`src/rtl/rggen_round_robin_arbiter.sv`:
```
// Registered round-robin arbiter: grants one of N requesters, holds the grant
// until i_done, then rotates priority to the requester after the released one.
module rggen_round_robin_arbiter #(
    parameter  int N           = 2,
    localparam int INDEX_WIDTH = (N >= 2) ? $clog2(N) : 1
) (
    input  logic                   i_clk,
    input  logic                   i_rst_n,
    input  logic [N-1:0]           i_request,
    input  logic                   i_done,
    output logic                   o_grant_valid,
    output logic [N-1:0]           o_grant,
    output logic [INDEX_WIDTH-1:0] o_grant_index
);

    localparam logic [0:0] IDLE    = 1'b0;
    localparam logic [0:0] GRANTED = 1'b1;

    logic [0:0]             state_q, state_d;
    logic [INDEX_WIDTH-1:0] ptr_q, ptr_d;
    logic [INDEX_WIDTH-1:0] index_q, index_d;
    logic [N-1:0]           grant_q, grant_d;

    logic [INDEX_WIDTH-1:0] next_ptr;
    logic [INDEX_WIDTH-1:0] base;
    logic [2*N-1:0]         rotated;
    logic                   win_found;
    logic [INDEX_WIDTH-1:0] win_index;
    logic [N-1:0]           win_grant;

    // Priority pointer as it will be after releasing the current owner.
    always_comb begin
        int nxt;
        nxt = int'(index_q) + 1;
        if (nxt >= N) begin
            nxt = 0;
        end
        next_ptr = nxt[INDEX_WIDTH-1:0];
    end

    // A release re-arbitrates against the post-release pointer, so the
    // current owner is scanned last and wins only when it is the sole request.
    assign base    = (state_q == GRANTED) ? next_ptr : ptr_q;
    assign rotated = {i_request, i_request} >> base;

    always_comb begin
        int j;
        // NOTE: every combinationally assigned signal gets a default first, so
        // no path through the block leaves it unassigned and infers a latch.
        win_found = 1'b0;
        win_index = '0;
        j         = 0;
        for (int i = 0; i < N; i++) begin
            if (!win_found && rotated[i]) begin
                win_found = 1'b1;
                j         = int'(base) + i;
                if (j >= N) begin
                    j = j - N;
                end
                win_index = j[INDEX_WIDTH-1:0];
            end
        end
        win_grant = win_found ? (N'(1) << win_index) : '0;
    end

    always_comb begin
        state_d = state_q;
        ptr_d   = ptr_q;
        index_d = index_q;
        grant_d = grant_q;
        if (state_q == IDLE || i_done) begin
            if (state_q == GRANTED) begin
                ptr_d = next_ptr;
            end
            if (win_found) begin
                state_d = GRANTED;
                index_d = win_index;
                grant_d = win_grant;
            end else begin
                state_d = IDLE;
                index_d = '0;
                grant_d = '0;
            end
        end
    end

    always_ff @(posedge i_clk or negedge i_rst_n) begin
        if (!i_rst_n) begin
            state_q <= IDLE;
            ptr_q   <= '0;
            index_q <= '0;
            grant_q <= '0;
        end else begin
            // NOTE: sequential state uses non-blocking assignments so every
            // flop samples the pre-edge values regardless of statement order.
            state_q <= state_d;
            ptr_q   <= ptr_d;
            index_q <= index_d;
            grant_q <= grant_d;
        end
    end

    assign o_grant_valid = (state_q == GRANTED);
    assign o_grant       = grant_q;
    assign o_grant_index = index_q;

endmodule

```
`config.mk`:
```
export PLATFORM = asap7
export DESIGN_NAME = rggen_round_robin_arbiter
export DESIGN_NICKNAME = d
export VERILOG_FILES = /design/src/rtl/rggen_round_robin_arbiter.sv
export SDC_FILE = /design/constraint.sdc
export NUM_CORES = 1
export LEC_CHECK = 0
export ABC_AREA = 0
export BUFFER_PORTS_ARGS = -buffer_cell BUFx4_ASAP7_75t_R
export CAP_MARGIN = 20
export CORE_AREA = 2 2 6.1 6.3
export CORNER = TC
export DETAILED_ROUTE_END_ITERATION = 16
export DIE_AREA = 0 0 8.1 8.3
export MAX_ROUTING_LAYER = M5
export PLACE_DENSITY = 0.46
export SETUP_SLACK_MARGIN = 5.0
export SYNTH_ARGS = -nofsm -noshare
export SYNTH_HDL_FRONTEND = slang
export SYNTH_SLANG_ARGS = --single-unit
export TNS_END_PERCENT = 20
```
`constraint.sdc`:
```
# times in ps, capacitances in fF
create_clock -name i_clk -period 500 [get_ports i_clk]
set_clock_uncertainty 10 [all_clocks]
set_input_delay 100 -clock i_clk [delete_from_list [all_inputs] [get_ports i_clk]]
set_output_delay 100 -clock i_clk [all_outputs]
set_load 1 [all_outputs]
```
`asap7_excerpts/config.mk`:
```
# Some lines of asap7/config.mk
# The design's config.mk overrides what is set with ?=.
export DONT_USE_CELLS          = *x1p*_ASAP7* *xp*_ASAP7*
export DONT_USE_CELLS          += SDF* ICG*
export IO_PLACER_H             ?= M4
export IO_PLACER_V             ?= M5
export PLACE_DENSITY ?= 0.60
export MIN_ROUTING_LAYER       ?= M2
export MIN_CLK_ROUTING_LAYER   ?= M4
export MAX_ROUTING_LAYER       ?= M7
```
`asap7_excerpts/tech.lef`:
```
# Some lines of asap7/lef/asap7_tech_1x_201209.lef
LAYER M1
  TYPE ROUTING ;
  DIRECTION VERTICAL ;
  PITCH 0.036 ;
  WIDTH 0.018 ;
END M1
LAYER M2
  TYPE ROUTING ;
  DIRECTION HORIZONTAL ;
  WIDTH 0.018 ;
  PITCH 0.045 0.036 ;
END M2
LAYER M3
  TYPE ROUTING ;
  DIRECTION VERTICAL ;
  PITCH 0.036 ;
  WIDTH 0.018 ;
END M3
LAYER M4
  TYPE ROUTING ;
  DIRECTION HORIZONTAL ;
  PITCH 0.048 ;
  WIDTH 0.024 ;
END M4
LAYER M5
  TYPE ROUTING ;
  DIRECTION VERTICAL ;
  PITCH 0.048 ;
  WIDTH 0.024 ;
END M5
LAYER M6
  TYPE ROUTING ;
  DIRECTION HORIZONTAL ;
  PITCH 0.064 ;
  WIDTH 0.032 ;
END M6
LAYER M7
  TYPE ROUTING ;
  DIRECTION VERTICAL ;
  PITCH 0.064 ;
  WIDTH 0.032 ;
  TYPE ROUTING ;
  DIRECTION VERTICAL ;
END M7
# Some lines of asap7/lef/asap7sc7p5t_28_R_1x_220121a.lef
SITE asap7sc7p5t
  CLASS CORE ;
  SIZE 0.054 BY 0.270 ;
END asap7sc7p5t
```
`asap7_excerpts/setRC.tcl`:
```
# Some lines of asap7/setRC.tcl
# Resistance in kohm and capacitance in fF, per um of wire. Final timing uses extracted values instead.
set_layer_rc -layer M2 -resistance 4.62311E-02 -capacitance 1.84542E-01
set_layer_rc -layer M3 -resistance 3.63251E-02 -capacitance 1.53955E-01
set_layer_rc -layer M4 -resistance 2.03083E-02 -capacitance 1.89434E-01
set_layer_rc -layer M5 -resistance 1.93005E-02 -capacitance 1.71593E-01
set_layer_rc -layer M6 -resistance 1.18619E-02 -capacitance 1.76146E-01
set_layer_rc -layer M7 -resistance 1.25311E-02 -capacitance 1.47030E-01
set_wire_rc -signal -resistance 3.23151E-02 -capacitance 1.73323E-01
set_wire_rc -clock -resistance 5.13971E-02 -capacitance 1.44549E-01
```
`asap7_excerpts/cells.lib`:
```
/* An excerpt, not the whole library; the values are those that the flow read. Cells: for some kinds
   of gate, the type with the most total area after synthesis (run 1). It also covers part of the
   worst setup path after synthesis (run 1). Some of that path's arcs have their delay table, with
   only the index points near the path's slews and loads. Units and nominal conditions, the same in
   each file, are given once. Other cells, attributes and tables are omitted. */
/* asap7/lib/NLDM/asap7sc7p5t_AO_RVT_TT_nldm_211120.lib.gz */
library (asap7sc7p5t_AO_RVT_TT_nldm_211120) {
  delay_model : table_lookup;
  capacitive_load_unit (1,ff);
  leakage_power_unit : "1pW";
  time_unit : "1ps";
  voltage_unit : "1V";
  input_threshold_pct_fall : 50;
  input_threshold_pct_rise : 50;
  nom_temperature : 25;
  nom_voltage : 0.7;
  output_threshold_pct_fall : 50;
  output_threshold_pct_rise : 50;
  slew_lower_threshold_pct_fall : 10;
  slew_lower_threshold_pct_rise : 10;
  slew_upper_threshold_pct_fall : 90;
  slew_upper_threshold_pct_rise : 90;
  operating_conditions (PVT_0P7V_25C) {
    process : 1;
    temperature : 25;
    voltage : 0.7;
  }
  cell (AO21x1_ASAP7_75t_R) {
    area : 0.08748;
    leakage_power () {
      value : 121.333;
    }
    pin (Y) {
      direction : output;
      function : "(A1 * A2) + (B)";
    }
    pin (A1) {
      direction : input;
      capacitance : 0.556025;
      rise_capacitance : 0.556025;
      fall_capacitance : 0.547479;
    }
    pin (A2) {
      direction : input;
      capacitance : 0.57002;
      rise_capacitance : 0.57002;
      fall_capacitance : 0.56961;
    }
    pin (B) {
      direction : input;
      capacitance : 0.570737;
      rise_capacitance : 0.56451;
      fall_capacitance : 0.570737;
    }
  }
}
/* asap7/lib/NLDM/asap7sc7p5t_INVBUF_RVT_TT_nldm_220122.lib.gz */
library (asap7sc7p5t_INVBUF_RVT_TT_nldm_211120) {
  lu_table_template (delay_template_7x7_x1) {
    variable_1 : input_net_transition;
    variable_2 : total_output_net_capacitance;
  }
  cell (BUFx2_ASAP7_75t_R) {
    area : 0.0729;
    pin (Y) {
      direction : output;
      function : "A";
      timing () {
        related_pin : "A";
        timing_sense : positive_unate;
        timing_type : combinational;
        cell_rise (delay_template_7x7_x1) {
          index_1 ("10, 20");
          index_2 ("1.44, 2.88");
          values ( \
            "18.9382, 22.2233", \
            "22.2077, 25.515" \
          );
        }
      }
    }
    pin (A) {
      direction : input;
      capacitance : 0.534279;
      rise_capacitance : 0.534279;
      fall_capacitance : 0.53423;
    }
  }
  cell (INVx1_ASAP7_75t_R) {
    area : 0.04374;
    leakage_power () {
      value : 51.1588;
    }
    pin (Y) {
      direction : output;
      function : "!A";
    }
    pin (A) {
      direction : input;
      capacitance : 0.619928;
      rise_capacitance : 0.619928;
      fall_capacitance : 0.619647;
    }
  }
  cell (INVx2_ASAP7_75t_R) {
    area : 0.05832;
    pin (Y) {
      direction : output;
      function : "!A";
      timing () {
        related_pin : "A";
        timing_sense : negative_unate;
        timing_type : combinational;
        cell_rise (delay_template_7x7_x1) {
          index_1 ("20, 40, 80");
          index_2 ("1.44, 2.88, 5.76");
          values ( \
            "11.0707, 14.8192, 20.7805", \
            "14.8689, 20.0835, 27.8112", \
            "20.0249, 27.2426, 38.1003" \
          );
        }
      }
    }
    pin (A) {
      direction : input;
      capacitance : 1.19281;
      rise_capacitance : 1.19281;
      fall_capacitance : 1.19161;
    }
  }
}
/* asap7/lib/NLDM/asap7sc7p5t_SEQ_RVT_TT_nldm_220123.lib */
library (asap7sc7p5t_SEQ_RVT_TT_nldm_220123) {
  lu_table_template (delay_template_7x7) {
    variable_1 : input_net_transition;
    variable_2 : total_output_net_capacitance;
  }
  cell (DFFASRHQNx1_ASAP7_75t_R) {
    area : 0.37908;
    leakage_power () {
      value : 288.555;
    }
    pin (QN) {
      direction : output;
      function : "IQN";
      timing () {
        related_pin : "CLK";
        timing_sense : non_unate;
        timing_type : rising_edge;
        cell_fall (delay_template_7x7) {
          index_1 ("5, 10");
          index_2 ("2.88, 5.76, 11.52");
          values ( \
            "67.2161, 80.6453, 102.26", \
            "68.9454, 82.3745, 103.994" \
          );
        }
      }
    }
    pin (CLK) {
      direction : input;
      capacitance : 0.462899;
      rise_capacitance : 0.462899;
      fall_capacitance : 0.461096;
    }
    pin (D) {
      direction : input;
      capacitance : 0.561679;
      rise_capacitance : 0.561679;
      fall_capacitance : 0.558755;
    }
    pin (RESETN) {
      direction : input;
      capacitance : 0.73979;
      rise_capacitance : 0.73979;
      fall_capacitance : 0.737324;
    }
    pin (SETN) {
      direction : input;
      capacitance : 1.07945;
      rise_capacitance : 1.07724;
      fall_capacitance : 1.07945;
    }
    ff (IQN,IQNN) {
      clear : "!SETN";
      clocked_on : "CLK";
      next_state : "!D";
      preset : "!RESETN";
    }
  }
}
/* asap7/lib/NLDM/asap7sc7p5t_SIMPLE_RVT_TT_nldm_211120.lib.gz */
library (asap7sc7p5t_SIMPLE_RVT_TT_nldm_211120) {
  cell (NAND2x1_ASAP7_75t_R) {
    area : 0.08748;
    leakage_power () {
      value : 91.2355;
    }
    pin (Y) {
      direction : output;
      function : "(!A) + (!B)";
    }
    pin (A) {
      direction : input;
      capacitance : 0.990183;
      rise_capacitance : 0.990183;
      fall_capacitance : 0.953971;
    }
    pin (B) {
      direction : input;
      capacitance : 0.990331;
      rise_capacitance : 0.988843;
      fall_capacitance : 0.990331;
    }
  }
}
```
# Word level (Yosys, flattened, before mapping)
# Cells that the tools add are included.
# totals
reg_bits	5
in_bits	5
output_inout_bits	4
word_cells	28
# op_classes
n_addsub	4
magnitude_cmp	3
shift	2
mux	11
bitwise_logic	1
n_reduce_logical	3
# op_table
cell	count
2-to-1 mux 1 bit	10
adder 1 x 1 -> 2 bit (second input constant)	2
greater-or-equal comparator 2 bit (second input constant)	2
right shift 4 x 1 -> 2 bit	1
greater-or-equal comparator 1 x 2 -> 1 bit (second input constant)	1
2-to-1 mux 2 bit	1
left shift 1 x 1 -> 2 bit (first input constant)	1
subtractor 1 bit (second input constant)	2
logical AND 1 bit	1
zero test 1 bit	1
logical OR 1 bit	1
inverter 1 bit	1

# Logic depth before layout (Yosys ltp)
# Gate-level depths: netlist (run 1).
# depth
ltp_word	11
mapped_depth	4
mapped_depth_nobuf	4

# Worst setup path before layout (run 1)
# OpenSTA, ideal clock, no wires.
# synth_timing
path_type	register to output
start	register grant_q[1] (netlist: o_grant[1])
end	output o_grant[1]
t_arrival_ps	105.7
required_time_ps	390.0
path_slack_ps	284.3
stages_incl_launch_ff	3
n_path_buf	1
cell_sequence	DFFASRHQNx1 > INVx2 > BUFx2
# synth_lines
item	line	source
from (decl)	22	logic [N-1:0] grant_q, grant_d;
from (signal assigned)	99	grant_q <= grant_d;
to (decl)	12	output logic [N-1:0] o_grant,
# No word-level cell between the ends.

# Final worst setup path (run 1)
# layout_timing
start	register state_q (netlist: o_grant_valid)
end	output o_grant_valid
# layout_lines
item	line	source
from (decl)	19	logic [0:0] state_q, state_d;
from (signal assigned)	96	state_q <= state_d;
to (decl)	11	output logic o_grant_valid,
# No word-level cell between the ends.

# Cells and area after synthesis (run 1), for the excerpt's cell types
# synth_cell_usage
lib_cell	count	total_area_um2
DFFASRHQNx1	4	1.516
AO21x1	4	0.350
NAND2x1	3	0.262
INVx1	3	0.131
BUFx2	1	0.073
INVx2	1	0.058
other types (9)	9	0.933
total	25	3.324

# Worst setup path after synthesis (run 1), arc by arc
# OpenSTA, ideal clock, no wires.
# synth_launch
path_type	register to output
launch_clock_arrival_ps	0.0
# synth_arcs
lib_cell	arc	edges	in_slew_ps	fanout	load_fF	cell_delay_ps
DFFASRHQNx1	CLK->QN	rise->fall	0.0	4	3.27	67.3
INVx2	A->Y	fall->rise	40.6	3	2.10	17.4
BUFx2	A->Y	rise->rise	19.6	1	1.00	21.1
# synth_capture
t_arrival_ps	105.7
required_time_ps	390.0
path_slack_ps	284.3

==> flow_summary.yaml, run 1 <==
place:
  io_buffers: 8
  routabilityCongestion: 0.500
  pre_cts_slack_ps: 261
  place_inst: 65
  dpl.hpwl_um: 60.8
floorplan:
  rows: 15
  start_util_pct: 20.5
  die_w_um: 8.10
  die-area_um2: 67.2
  core_um2: 16.2
  boundaryPins: 9
  die_y_um: 8.30
power_and_ir_drop:
  pwr-share-clk_pct: 34.9
  p_leak_uw: 0.00319
  vdd_drop_max_mv: 1.11
  power_frac_comb_pct: 27.4
  sw_frac_of_total_pct: 28.9
  powerDensity_mw_per_mm2: 5220
  power.internal_uw: 19.6
  switchingPower_uw: 7.99
  power_frac_seq_pct: 37.8
cells_and_area:
  drive_gt1_share_pct: 36.8
  final_nets: 45
  diodes: 0
  stdcell_count: 68
  area_growth_pct: 59.2
grt:
  grt_first_pass_wirelength_um: 107
  grt_pass1_vias: 255
  grt_max_degree: 7
  grt-ovfl-total: 0
  grt_usage_pct: 1.81
synthesis:
  synth.distinct_cells: 15
  seq_area_frac_synth_pct: 45.6
  syn_avg_cell_area_um2: 0.133
  synthesis.instances: 25
  synth_seq_cells: 4
  ys.warnings.count: 1
  syn_area_um2: 3.32
clocking:
  cts_setup_buffers: 0
  cts-root-buf: "BUFx2"
  cts.htree.levels: 1
  insertion_delay_ps: 34
  cts_resized: 0
  numCtsBuffers: 3
  clock_sinks: 4
  clkTransAtPathRegs_ps: 10
  postCtsHoldBufs: 0
  cts_tree: "done"
  clk_path_buf_depth: 2
worst_setup_path:
  cpPeakStageDelay_ps: 83
  r2r_end: "o_grant[1]"
  cp-end-kind: "output pin"
  worstSetupStartpointType: "register"
  crit_slowest_cell: "DFFASRHQNx1"
  required_ps: 390
  reg2reg_slack_ps: 313
  timing_worst_setup_path_type: "reg -> out"
  critPathMaxFanout: 5
  cp.arrival_ps: 166
  crit_path_cell_trace: "INVx4 -> BUFx4"
  reg2reg_depth: 4
  r2r-start: "o_grant_valid"
route:
  vias: 248
  avgRoutedWirePerCell_um: 1.01
  dr.pass1.iters: 2
  drcViolationCount: 0
  post_drt_via_cell_ratio: 3.65
  drt_wl_total_um: 69
  ant_nets: 0
  drt-initial-drc-count: 15
timing:
  min_period_ps: 276
  fin_ws_ps: 224
  setup_viol: 0
  drv_slew: 0
  fin_setup_tns_ps: 0
  finalCritPeriodShare_pct: 55.1
  worst_slew_pin_slew_ps: 66.9
  fmax_mhz: 3630
  maxSlewHeadroom_pct: 79.1
  hold_viol: 0
  rsz0062_at_grt: "no"
min_path:
  hold_path_class: "in -> async"
job:
  cap_violations: 0
run_status:
  status: "complete, no violations"
==> synthesized netlist by cell type <==
cell         instances  area (µm²)
NOR2x1               1      0.0875
TIEHIx1              1      0.0437
AND3x1               1      0.0875
NAND2x1              3       0.262
AO22x1               1       0.131
AO21x1               4       0.350
BUFx2                1      0.0729
AND4x1               1       0.102
INVx2                1      0.0583
DFFASRHQNx1          4        1.52
INVx4                1      0.0875
OA21x2               1       0.102
OR3x1                1      0.0875
INVx1                3       0.131
AOI221x1             1       0.204
==> per-stage QoR <==
step / util, % / hold WS (ps) / instance area [µm²] / total power (µW)
final: 32.7 / 51.4 / 5.29 / 27.6
after global routing: 32.7 / 50.7 / 5.29 / 28.7
after CTS: 32.7 / 51.1 / 5.29 / 28.0
after detailed placement: 31.4 / 62.3 / 5.07 / 18.3
after global placement: 31.4 / 62.0 / 5.07 / 18.4
after floorplan: - / 62.2 / 3.46 / 14.9
==> sequential cells by signal (all words and copies together), names as in the netlist <==
signal / flops
o_grant_valid: 1
o_grant: 2
ptr_q: 1
==> critical path, delay by kind of cell, from the launching register on <==
family                 cells  cell delay (ps)
buffers and inverters      2               48
flip-flops                 1               83
==> worst max path at each step <==
stage / cells past startpoint / to / start / slack, ps
global placement: 2 / o_grant_valid / o_grant_valid / 261
floorplan: 2 / o_grant[1] / o_grant[1] / 284
detailed placement: 2 / o_grant_valid / o_grant_valid / 261
global route: 2 / o_grant_valid / o_grant_valid / 222
CTS: 2 / o_grant_valid / o_grant_valid / 224
finish: 2 / o_grant_valid / o_grant_valid / 224
==> per-layer routing <==
metal | GRT usage [%] | routed length (µm)
M2 | 1.86 | 22
M5 | 1.37 | 9
M6 | - | 0
M3 | 2.37 | 29
M7 | - | 0
M4 | 1.44 | 7
==> area by class of cell <==
cell class,count,area [µm²]
Inverter,5,0.277
Clock buffer,3,0.219
Tap cell,30,0.875
Timing Repair Buffer,8,0.816
Tie cell,4,0.175
Multi-Input combinational cell,14,1.41
Fill cell,89,10.9
Sequential cell,4,1.52
==> kinds of logic after synthesis <==
family | Yosys count | share of synthesized area, %
other | 1 | 1.32
and+or+nand+nor | 7 | 18.9
AOI/OAI and AO/OA | 7 | 23.7
DFF | 4 | 45.6
buffers and inverters | 6 | 10.5
==> layout by cell type, fill, tap and decap left out <==
cell type,synthesis,layout
INVx1,3,3
NAND2x1,3,3
AO22x1,1,1
INVx4,1,1
BUFx2,1,3
OA21x2,1,1
OR3x1,1,1
NOR2x1,1,1
AO21x1,4,4
DFFASRHQNx1,4,4
AND3x1,1,1
TIEHIx1,1,4
AOI221x1,1,1
BUFx4,0,8
AND4x1,1,1
INVx2,1,1
==> power groups by stage <==
stage / clock network, µW / logic, µW / registers, µW
2_1_floorplan: 0 / 4.44 / 10.4
3_3_place_gp: 0 / 7.78 / 10.6
3_5_place_dp: 0 / 7.73 / 10.6
4_1_cts: 9.77 / 7.78 / 10.5
5_1_grt: 10.1 / 8.07 / 10.6
6_report: 9.62 / 7.56 / 10.4
No activity file was read; power rests on OpenSTA's default activity.
==> run 2: changes to the inputs <==
--- a/config.mk
+++ b/config.mk
@@ -5,7 +5,7 @@
 export SDC_FILE = /design/constraint.sdc
 export NUM_CORES = 1
 export LEC_CHECK = 0
-export ABC_AREA = 0
+export ABC_AREA = 1
 export BUFFER_PORTS_ARGS = -buffer_cell BUFx4_ASAP7_75t_R
 export CAP_MARGIN = 20
 export CORE_AREA = 2 2 6.1 6.3
@@ -13,7 +13,7 @@
 export DETAILED_ROUTE_END_ITERATION = 16
 export DIE_AREA = 0 0 8.1 8.3
 export MAX_ROUTING_LAYER = M5
-export PLACE_DENSITY = 0.46
+export PLACE_DENSITY = 0.5
 export SETUP_SLACK_MARGIN = 5.0
 export SYNTH_ARGS = -nofsm -noshare
 export SYNTH_HDL_FRONTEND = slang
==> constraint.sdc (replaced) <==
# times in ps, capacitances in fF
create_clock -name i_clk -period 250 [get_ports i_clk]
set_clock_uncertainty 10 [all_clocks]
set_input_delay 50 -clock i_clk [delete_from_list [all_inputs] [get_ports i_clk]]
set_output_delay 50 -clock i_clk [all_outputs]
set_load 1 [all_outputs]
==> run 2 against run 1 <==
Non-clock buffer count is the same. Sequential power rose by 95%. Total power increased by 100%. Design area is 7.4% higher. First-iteration DRC count decreased by 47%. Via count up 2.8%. Register-to-register slack lost 250 ps. Flip-flop and latch count did not move. Routed wire length is 1.4% higher. Synthesized area up 12%. Count of clock-buffer cells in the layout unchanged. Synthesized cell count is 20% higher. Critical path type unchanged. Largest cell class is now multi-input combinational cells. Largest power group unchanged.
==> flow_summary.yaml, run 2 <==
place:
  placed_cell_area_um2: 5.47
  dpl.hpwl_um: 65.1
  io_buffers: 8
  routabilityCongestion: 0.559
  place_inst: 70
cells_and_area:
  stdcell_count: 73
  final_nets: 50
  stdcell_area_um2: 5.69
  diodes: 0
  final_common_cell: "BUFx4"
  drive_gt1_share_pct: 34.9
  area_growth_pct: 52.9
  mostFrequentLayoutCells: "BUFx4, NAND2x1, INVx1"
  largest_reg_flops: 2
  fillCellCount: 93
clocking:
  cts_tree: "done"
  numCtsBuffers: 3
  clock_sinks: 4
  cts.htree.levels: 1
  clkTransAtPathRegs_ps: 9
  cts_setup_buffers: 0
  cts-root-buf: "BUFx2"
  insertion_delay_ps: 34
  cts_resized: 0
  clk_path_buf_depth: 2
  postCtsHoldBufs: 0
timing:
  fin_setup_tns_ps: 0
  hold_viol: 0
  rsz0062_at_grt: "no"
  worst_slew_pin_slew_ps: 70.1
  setup_viol: 0
  finalCritPeriodShare_pct: 92.4
  min_period_ps: 231
  drv_slew: 0
  maxSlewHeadroom_pct: 78.1
  hold_ws_ps: 1.96
  fmax_mhz: 4330
synthesis:
  synthesis.instances: 30
  synth_most_common_cell: "NAND2x1"
  synth_seq_cells: 4
  synthArstFlopShare_pct: 100
  synth.distinct_cells: 13
  synthTopCellsByArea: "DFFASRHQNx1, NAND2x1, AO21x1, AOI21x1, OAI21x1"
  syn_area_um2: 3.72
  synth.top_cell.area_share_pct: 40.8
  syn_avg_cell_area_um2: 0.124
  yosys.area.top_type: "DFFASRHQNx1"
  ys.flop_type: "DFFASRHQNx1"
  ys.warnings.count: 1
  seq_area_frac_synth_pct: 40.8
  synth_common_cells: "NAND2x1, INVx1, DFFASRHQNx1"
worst_setup_path:
  critPathMaxFanout: 5
  required_ps: 190
  worstSetupStartpointType: "register"
  cp.arrival_ps: 171
  cp-end-kind: "output pin"
  timing_worst_setup_path_type: "reg -> out"
grt:
  grt-ovfl-total: 0
  grt_usage_pct: 2.03
  grt_pass1_vias: 304
  grt_max_degree: 6
  grt_first_pass_wirelength_um: 121
floorplan:
  start_util_pct: 23.0
  die-area_um2: 67.2
  rows: 15
  boundaryPins: 9
  core_um2: 16.2
  die_y_um: 8.30
  die_w_um: 8.10
route:
  vias: 255
  avgRoutedWirePerCell_um: 0.959
  ant_nets: 0
  drt_wl_total_um: 70
  drcViolationCount: 0
  post_drt_via_cell_ratio: 3.49
  drt-initial-drc-count: 8
  dr.pass1.iters: 2
job:
  cap_violations: 0
run_status:
  status: "complete, no violations"
power_and_ir_drop:
  powerDensity_mw_per_mm2: 9920
  vdd_drop_max_mv: 1.18
  p_leak_uw: 0.00358
min_path:
  hold_path_class: "in -> async"
## run 2: cell count changes in the layout (fill, tap and decap cells not counted), sizes merged
cell    previous run  this run
OA21               1         0
INV                5         7
AND4               1         0
AO21               4         3
AOI221             1         0
AOI21              0         2
OAI21              0         2
AND3               1         0
AO22               1         0
NAND2              3         8
## run 2: worst paths after layout
kind	startpoint	slack, ps	end	cells after the start
setup / recovery	o_grant_valid	19	o_grant_valid	2
setup reg to reg	o_grant_valid	64	ptr_q	3
max in group asynchronous	i_rst_n	215	ptr_q	1
hold reg to reg	o_grant[0]	62	o_grant[0]	3
hold / removal	i_rst_n	2	o_grant[1]	1
min in group i_clk	i_request[1]	43	o_grant[0]	4
## run 2: area by class of cell
| type | instances | area (µm²) | area share, % |
|---|---|---|---|
| clock buffer | 3 | 0.219 | 3.85 |
| inverter | 7 | 0.365 | 6.41 |
| multi-input combinational | 17 | 1.72 | 30.3 |
| sequential | 4 | 1.52 | 26.7 |
| tap | 30 | 0.875 | 15.4 |
| tie | 4 | 0.175 | 3.08 |
| timing repair buffer | 8 | 0.816 | 14.4 |
## run 2: worst max-delay path: stages, from the launching register on
cell and delay (ps):
DFFASRHQNx1 84, INVx4 23, BUFx4 29
## run 2: metal layers
layer / vias to the layer above / track usage (%) / wire length (µm)
M1: 111 / - / -
M7: - / - / 0
M3: 13 / 2.55 / 29
M2: 122 / 2.39 / 24
M5: 0 / 1.62 / 7
M4: 9 / 1.32 / 9
M6: 0 / - / 0
## run 2: metrics by stage
step	power (µW)	setup slack (ps)	util, %
3_5_place_dp	38.1	55.9	33.8
3_3_place_gp	38.1	57.0	33.8
5_1_grt	59.1	14.9	35.1
6_report	56.4	19.0	35.1
2_1_floorplan	31.7	69.8	-
4_1_cts	57.2	18.5	35.1
## run 2: logic make-up after synthesis
logic type | Yosys count | synth area share, %
AOI/OAI and AO/OA | 7 | 19.6
buffers and inverters | 8 | 11.8
DFF | 4 | 40.8
other | 1 | 1.18
and+or+nand+nor | 10 | 26.7
## run 2: power by group
part / total, µW / switching, µW / internal (µW) / leakage [µW]
registers: 20.3 / 2.05 / 18.3 / 0.000715
clock network: 19.0 / 6.93 / 12.0 / 0.000205
logic: 17.1 / 8.85 / 8.28 / 0.00266
total: 56.4 / 17.8 / 38.6 / 0.00358
==> run 3: changes to the inputs <==
--- a/config.mk
+++ b/config.mk
@@ -12,6 +12,7 @@
 export CORNER = TC
 export DETAILED_ROUTE_END_ITERATION = 16
 export DIE_AREA = 0 0 8.1 8.3
+export GPL_TIMING_DRIVEN = 0
 export MAX_ROUTING_LAYER = M5
 export PLACE_DENSITY = 0.5
 export SETUP_SLACK_MARGIN = 5.0
==> run 3 against run 2 <==
Critical path depth is the same. Design area grew 1.3%. Fmax down 0.39%. Largest power group unchanged.
==> flow_summary.yaml, run 3 (same netlist as run 2, synthesis figures left out) <==
job:
  cap_violations: 0
route:
  post_drt_via_cell_ratio: 3.54
  dr.pass1.iters: 2
  drt-initial-drc-count: 7
  avgRoutedWirePerCell_um: 0.905
  drcViolationCount: 0
  drt_wl_total_um: 67
  vias: 262
  ant_nets: 0
worst_setup_path:
  critPathMaxFanout: 5
  crit_path_cell_trace: "INVx4 -> BUFx4"
  cp.arrival_ps: 172
  critPathBufInv: 2
  crit_slowest_cell: "DFFASRHQNx1"
  worstSetupStartpointType: "register"
  timing_worst_setup_path_type: "reg -> out"
  cpPeakStageDelay_ps: 85
  worst_path_dominant_cell_family: "flip-flops"
  cp-end-kind: "output pin"
  required_ps: 190
clocking:
  clkTransAtPathRegs_ps: 9
  numCtsBuffers: 3
  cts.htree.levels: 1
  insertion_delay_ps: 34
  postCtsHoldBufs: 0
  clk_path_buf_depth: 2
  cts_resized: 0
  cts_tree: "done"
  cts_setup_buffers: 0
  cts-root-buf: "BUFx2"
  clock_sinks: 4
power_and_ir_drop:
  power.internal_uw: 39.0
  switchingPower_uw: 18.2
  sw_frac_of_total_pct: 31.8
  vdd_drop_max_mv: 1.28
  pwr-share-clk_pct: 33.7
  powerDensity_mw_per_mm2: 9940
  power_frac_comb_pct: 30.8
  p_leak_uw: 0.00365
  power_frac_seq_pct: 35.4
  total_power_uw: 57.3
grt:
  grt_pass1_vias: 278
  grt_max_degree: 6
  grtUsagem2_pct: 2.43
  grt-ovfl-total: 0
  grt_use_m4_pct: 1.20
  gr-usage-m3_pct: 2.32
  grt_busiest_layer: "M2"
  grt_usage_pct: 1.92
  grt_first_pass_wirelength_um: 116
cells_and_area:
  area_growth_pct: 54.9
  stdcell_count: 74
  drive_gt1_share_pct: 36.4
  final_common_cell: "BUFx4"
  largest_reg_flops: 2
  final_util_pct: 35.6
  mostFrequentLayoutCells: "BUFx4, NAND2x1, INVx1"
  final_nets: 51
  diodes: 0
timing:
  hold_viol: 0
  rsz0062_at_grt: "no"
  drv_slew: 0
  fmax_mhz: 4310
  min_period_ps: 232
  finalCritPeriodShare_pct: 92.8
  setup_viol: 0
  fin_setup_tns_ps: 0
  maxSlewHeadroom_pct: 77.7
  worst_slew_pin_slew_ps: 71.5
floorplan:
  start_util_pct: 23.0
  die_w_um: 8.10
  die-area_um2: 67.2
  rows: 15
  boundaryPins: 9
  die_y_um: 8.30
  core_um2: 16.2
run_status:
  status: "complete, no violations"
min_path:
  hold_path_class: "in -> async"
place:
  routabilityCongestion: 0.551
  place_inst: 71
  io_buffers: 8
  dpl.hpwl_um: 60.7
==> run 3: cell count changes in the layout (fill, tap and decap cells not counted) <==
cell	change
BUFx2	+1
==> run 3: area by class of cell <==
cell class                      count  area [µm²]
Buffer                              1      0.0729
Clock buffer                        3       0.219
Fill cell                          87        10.4
Inverter                            7       0.365
Multi-Input combinational cell     17        1.72
Sequential cell                     4        1.52
Tap cell                           30       0.875
Tie cell                            4       0.175
Timing Repair Buffer                8       0.816
==> run 3: routing by layer <==
layer | vias up | wire [µm] | share of wire, %
M1 | 113 | - | -
M7 | - | 0 | 0
M5 | 0 | 6 | 9.0
M6 | 0 | 0 | 0
M4 | 7 | 8 | 12
M2 | 129 | 23 | 34
M3 | 13 | 28 | 42
==> run 3: final timing paths <==
check                              startpoint             to  slack, ps  cells past startpoint
worst max-delay path            o_grant_valid  o_grant_valid         18                      2
worst min-delay path                  i_rst_n     o_grant[0]          2                      1
worst max register to register  o_grant_valid          ptr_q         63                      3
worst min register to register     o_grant[0]     o_grant[0]         62                      3
max in group asynchronous             i_rst_n          ptr_q        215                      1
min in group i_clk               i_request[1]     o_grant[0]         42                      4
==> run 3: through the flow <==
step | hold slack (ps) | setup WS, ps | area [µm²]
3_3_place_gp | 38.9 | 53.3 | 5.54
4_1_cts | 1.68 | 17.1 | 5.76
6_report | 1.58 | 18.1 | 5.76
3_5_place_dp | 38.8 | 54.6 | 5.54
5_1_grt | 0.804 | 14.0 | 5.76
2_1_floorplan | 18.8 | 69.8 | 3.85
==> run 3: power groups by stage <==
stage                     clock, µW  sequential, µW  combinational (µW)
after floorplan                   0            20.4                11.3
after global placement            0            20.6                18.1
after detailed placement          0            20.6                18.0
after CTS                      19.3            20.3                18.1
after global routing           20.1            20.5                18.9
final                          19.3            20.3                17.7
